`config.mk`:
```
export PLATFORM = asap7
export DESIGN_NAME = sha_block_word_streamer
export DESIGN_NICKNAME = d
export VERILOG_FILES = /design/src/rtl/sha_block_word_streamer.sv
export SDC_FILE = /design/constraint.sdc
export NUM_CORES = 2
export LEC_CHECK = 0
export BUFFER_PORTS_ARGS = -buffer_cell BUFx4_ASAP7_75t_R
export CAP_MARGIN = 10
export CORE_ASPECT_RATIO = 1.4
export CORE_UTILIZATION = 59
export CORNER = WC
export DETAILED_ROUTE_END_ITERATION = 6
export PLACE_DENSITY = 0.91
export SLEW_MARGIN = 20
export SYNTH_ARGS = -nofsm -noshare
export SYNTH_HDL_FRONTEND = slang
export SYNTH_SLANG_ARGS = --single-unit
```
`constraint.sdc`:
```
# times in ps, capacitances in fF
create_clock -name clk -period 501 [get_ports clk]
set_input_delay 50.1 -clock clk [delete_from_list [all_inputs] [get_ports clk]]
set_output_delay 50.1 -clock clk [all_outputs]
set_load 2 [all_outputs]
```
`src/rtl/sha_block_word_streamer.sv`:
```
// Splits a padded multi-block message into WORD_W-bit schedule words, MSB-first, under valid/ready backpressure.
// Optional WORD_BSWAP_EN: byte-reverse each word at the output register load.
module sha_block_word_streamer #(
  parameter  int WORD_W          = 32,
  parameter  int WORDS_PER_BLOCK = 16,
  parameter  int NUM_BLOCKS      = 2,
  localparam int MSG_W           = WORD_W * WORDS_PER_BLOCK * NUM_BLOCKS,
  localparam int WI_W            = $clog2(WORDS_PER_BLOCK),
  localparam int BI_W            = (NUM_BLOCKS > 1) ? $clog2(NUM_BLOCKS) : 1
) (
  input  logic              clk,
  input  logic              rst_n,
  input  logic              flush,
  input  logic              msg_valid,
  output logic              msg_ready,
  input  logic [MSG_W-1:0]  message,
  output logic              word_valid,
  input  logic              word_ready,
  output logic [WORD_W-1:0] word_data,
  output logic [WI_W-1:0]   word_idx,
  output logic [BI_W-1:0]   blk_idx,
  output logic              last_in_blk,
  output logic              last_in_msg
);

  if (NUM_BLOCKS < 1 || WORDS_PER_BLOCK < 2 || (WORD_W % 8) != 0) begin : g_bad_cfg
    $error("sha_block_word_streamer: need NUM_BLOCKS>=1, WORDS_PER_BLOCK>=2, WORD_W%%8==0");
  end

  typedef enum logic {IDLE, STREAM} state_t;

  state_t             state, nxt_state;
  logic [MSG_W-1:0]   msg_buf, nxt_buf;
  logic [WORD_W-1:0]  nxt_data;
  logic [WI_W-1:0]    nxt_widx;
  logic [BI_W-1:0]    nxt_bidx;
  logic               nxt_wv, nxt_mr, nxt_lb, nxt_lm;

  function automatic logic [WORD_W-1:0] fmt(input logic [WORD_W-1:0] w);
    logic [WORD_W-1:0] r;
`ifdef WORD_BSWAP_EN
    for (int b = 0; b < WORD_W/8; b++)
      r[b*8 +: 8] = w[WORD_W-8-b*8 +: 8];
`else
    r = w;
`endif
    return r;
  endfunction

  always_comb begin
    nxt_state = state;
    nxt_buf   = msg_buf;
    nxt_data  = word_data;
    nxt_widx  = word_idx;
    nxt_bidx  = blk_idx;
    nxt_wv    = word_valid;
    nxt_mr    = msg_ready;
    nxt_lb    = last_in_blk;
    nxt_lm    = last_in_msg;
    if (flush) begin
      // Abort wins over both handshakes; a coinciding transfer does not advance the buffer.
      nxt_state = IDLE;
      nxt_wv    = 1'b0;
      nxt_mr    = 1'b1;
      nxt_widx  = '0;
      nxt_bidx  = '0;
      nxt_lb    = 1'b0;
      nxt_lm    = 1'b0;
    end else begin
      case (state)
        IDLE: begin
          nxt_mr = 1'b1;
          if (msg_valid && msg_ready) begin
            nxt_state = STREAM;
            nxt_buf   = message;
            nxt_data  = fmt(message[MSG_W-1 -: WORD_W]);
            nxt_widx  = '0;
            nxt_bidx  = '0;
            nxt_wv    = 1'b1;
            nxt_mr    = 1'b0;
            nxt_lb    = 1'b0;
            nxt_lm    = 1'b0;
          end
        end
        STREAM: begin
          if (word_ready) begin
            if (last_in_msg) begin
              nxt_state = IDLE;
              nxt_wv    = 1'b0;
              nxt_mr    = 1'b1;
              nxt_widx  = '0;
              nxt_bidx  = '0;
              nxt_lb    = 1'b0;
              nxt_lm    = 1'b0;
            end else begin
              // Top word of msg_buf is the one on word_data; the next one sits just below it.
              nxt_buf  = msg_buf << WORD_W;
              nxt_data = fmt(msg_buf[MSG_W-WORD_W-1 -: WORD_W]);
              if (last_in_blk) begin
                nxt_widx = '0;
                nxt_bidx = blk_idx + BI_W'(1);
              end else begin
                nxt_widx = word_idx + WI_W'(1);
              end
              nxt_lb = (nxt_widx == WI_W'(WORDS_PER_BLOCK-1));
              nxt_lm = nxt_lb && (nxt_bidx == BI_W'(NUM_BLOCKS-1));
            end
          end
        end
        default: nxt_state = IDLE;
      endcase
    end
  end

  always_ff @(posedge clk or negedge rst_n) begin
    if (!rst_n) begin
      state       <= IDLE;
      msg_buf     <= '0;
      word_data   <= '0;
      word_idx    <= '0;
      blk_idx     <= '0;
      word_valid  <= 1'b0;
      msg_ready   <= 1'b0;
      last_in_blk <= 1'b0;
      last_in_msg <= 1'b0;
    end else begin
      state       <= nxt_state;
      msg_buf     <= nxt_buf;
      word_data   <= nxt_data;
      word_idx    <= nxt_widx;
      blk_idx     <= nxt_bidx;
      word_valid  <= nxt_wv;
      msg_ready   <= nxt_mr;
      last_in_blk <= nxt_lb;
      last_in_msg <= nxt_lm;
    end
  end

endmodule

```
==> results.txt <==
CP max FO -> 71
Clock Latency Late Sink -> 133 ps
GR M2 Demand/Resource -> 0.386
NumNets Final -> 9,648
Full die area -> 1760 µm²
CP peak stage delay -> 117 ps
Final worst path period share -> 1.00
1st-iter DRT viols -> 4,112
Port bufs -> 1,069
Fin crit period -> 503 ps
Power per cell area -> 5950 nW/µm²
M3 Track Usage GR -> 0.352
GR peak layer -> M2
Max IR drop VDD -> 3.34 mV
Crit start category -> flop
Crit path arrival time -> 603 ps
Routed vias/inst -> 8.07
Netlist cell types -> 27
Final Hold Viols -> 0
Syn Area/Cell -> 0.138 µm²
Area contributors post-synth -> DFFASRHQNx1, AO221x1, OA21x2, OR2x2, NAND2x1
Slowest-stage cell, CP -> DFFASRHQNx1
Residual DRC -> 0
Yosys reg bits -> 1,034
Pin count of the biggest net entering global routing -> 128
Routed WL -> 27,000 µm
Cells after Synth -> 6,825
CTS Buffer Depth -> 3
Status -> complete, but fails checks
Register area share after synthesis -> 0.417
Area growth syn-to-layout -> 16.8%
Die Height -> 49.2 µm
GRT Total Usage -> 0.176
Slew Viols, Final -> 0
Pre-CTS WS -> -22.6 ps
Placed cell area -> 1060 µm²
Max cap viols -> 0
Rows -> 174
Clk sinks -> 1,034
Hold slack -> 1.30 ps
Top Ports -> 1,070
Leakage -> 10,600 nW
CP Buf/Inv Count -> 3
Final HPWL DP -> 19,700 µm
CTS clock-pin slew for the worst setup and hold paths -> 25 ps
GP Congestion -> 0.633
Leading area contributor after synthesis -> DFFASRHQNx1
Max Clock Freq -> 1.99 GHz
Drt pass-1 iters -> 6
GRT overflow -> 0
Hold Crit Class -> primary input to asynchronous set/reset pin
Die X -> 35.7 µm
Clk_skew -> 16.2 ps
Design Area, Final -> 1100 µm²
H-tree levels -> 2
CTS tree -> done
Setup crit end kind -> flop
Yosys top cell area share -> 0.417
Clock Tree Root -> BUFx16f
Kind of cell adding the most delay to the critical path -> buffers and inverters
Diodes inserted -> 0
First-pass GRT wire length -> 38,800 µm
Setup slack after layout -> -1.52 ps
Initial core utilization -> 0.594
Setup violators final -> 2
Crit Path Class -> flop to flop
Syn. warnings -> 1
Layout cell share with drive strength beyond 1 -> 0.402
Drt wl/cell -> 2.97 µm
Number of global-route vias before repair -> 64,700
Mapped Area -> 941 µm²
Core Box Area -> 1580 µm²
Final non-filler cell total -> 9,095
Num CTS Buffers -> 54
DR vias -> 73,400
Crit-path cells -> INVx6 > BUFx10 > BUFx8 > NAND2x1 > AO221x1 > OA21x2
Failing checks -> negative setup slack
Critical path required time -> 602 ps
Relative slew slack -> 0.191
Antenna viol nets, final -> 0
Dpl cells -> 8,918
M4 usage -> 0.0867
Worst-Margin Slew -> 259 ps
[through the flow]
| stage | TNS (ps) | power, W | utilization |
|---|---|---|---|
| after floorplan | 0 | 0.00445 | - |
| after global placement | -503 | 0.00481 | 0.669 |
| after detailed placement | -1492 | 0.00484 | 0.669 |
| after CTS | -0.180 | 0.00648 | 0.691 |
| after global routing | -2.43 | 0.00668 | 0.694 |
| final | -2.72 | 0.00654 | 0.694 |
[path summary, 6_finish.rpt]
path	from	endpoint	slack, ps	cells after the start
max in group asynchronous	rst_n	msg_buf[120]	331	5
min reg2reg	word_idx[0]	word_idx[0]	103	1
max reg2reg	state	msg_buf[184]	-2	6
max	state	msg_buf[184]	-2	6
min	rst_n	msg_buf[565]	1	3
min in group clk	message[35]	msg_buf[35]	19	4
[cells by family after synthesis]
logic type / after synthesis / share of synthesized area
other: 1 / 0.0000465
AO/OA/AOI/OAI: 2036 / 0.267
buffers and inverters: 1717 / 0.127
flip-flops: 1034 / 0.417
AND/OR/NAND/NOR: 2037 / 0.190
[where the power goes]
part | internal, W | switching [W] | total [W]
clock network | 0.000974 | 0.000672 | 0.00165
registers | 0.00252 | 0.000400 | 0.00292
logic | 0.00107 | 0.000895 | 0.00197
total | 0.00456 | 0.00197 | 0.00654
[sequential cells by signal, indices dropped and copies added, names as in the netlist]
name and cells:
word_idx 4, blk_idx 1, state 1, msg_buf 992, last_in_blk 1, msg_ready 1
word_valid 1, word_data 32, last_in_msg 1
[metal layers]
| layer | vias up | part of all wire | wire length (µm) |
|---|---|---|---|
| M7 | - | 0.00074 | 20 |
| M6 | 4 | 0.0013 | 36 |
| M5 | 26 | 0.045 | 1220 |
| M4 | 943 | 0.22 | 6050 |
| M1 | 25500 | - | - |
| M3 | 9324 | 0.48 | 12900 |
| M2 | 37600 | 0.25 | 6750 |
[placed cells by master (no fill, tap or decap), drive strengths merged, types with 33 or more instances in the layout]
master and count:
AO21 39, TIEHI 1034, OR2 995, AO221 992
AND4 33, OA21 995, DFFASRHQN 1034, BUF 1469
INV 1048, NAND2 993
[cell usage after synthesis, drive strengths merged]
master	count
AO21	39
AO32	7
BUF	679
NOR2	2
NAND2	993
OR2	995
AND4	33
AO221	992
INV	1038
AND2	3
OR5	1
AND3	5
AND5	1
OAI21	1
AOI21	2
DFFASRHQN	1034
TIEHI	1
OA21	995
OR3	4
[area by class of cell]
| class | count | area [µm²] |
|---|---|---|
| Timing Repair Buffer | 1384 | 145 |
| Multi-Input combinational cell | 4073 | 430 |
| Tap cell | 436 | 12.7 |
| Sequential cell | 1034 | 392 |
| Clock inverter | 11 | 1.22 |
| Fill cell | 6837 | 484 |
| Inverter | 1038 | 45.5 |
| Clock buffer | 85 | 27.8 |
| Tie cell | 1034 | 45.2 |
[worst reg2reg max path, stage by stage, from the launching register on]
cell,delay [ps]
DFFASRHQNx1,117
INVx6,21
BUFx10,50
BUFx8,73
NAND2x1,102
AO221x1,67
OA21x2,41
[what timing repair did]
item | 4_1_cts | 5_1_grt
hold buffers | 71 | 0
gates resized for setup | 25 | 46
setup buffers | 1 | 0
setup endpoints to repair | 529 | 547
endpoints found under the hold margin | 86 | 0
gates cloned | 0 | 1
pin swaps | 0 | 1
Power figures use the tool's default switching activity.
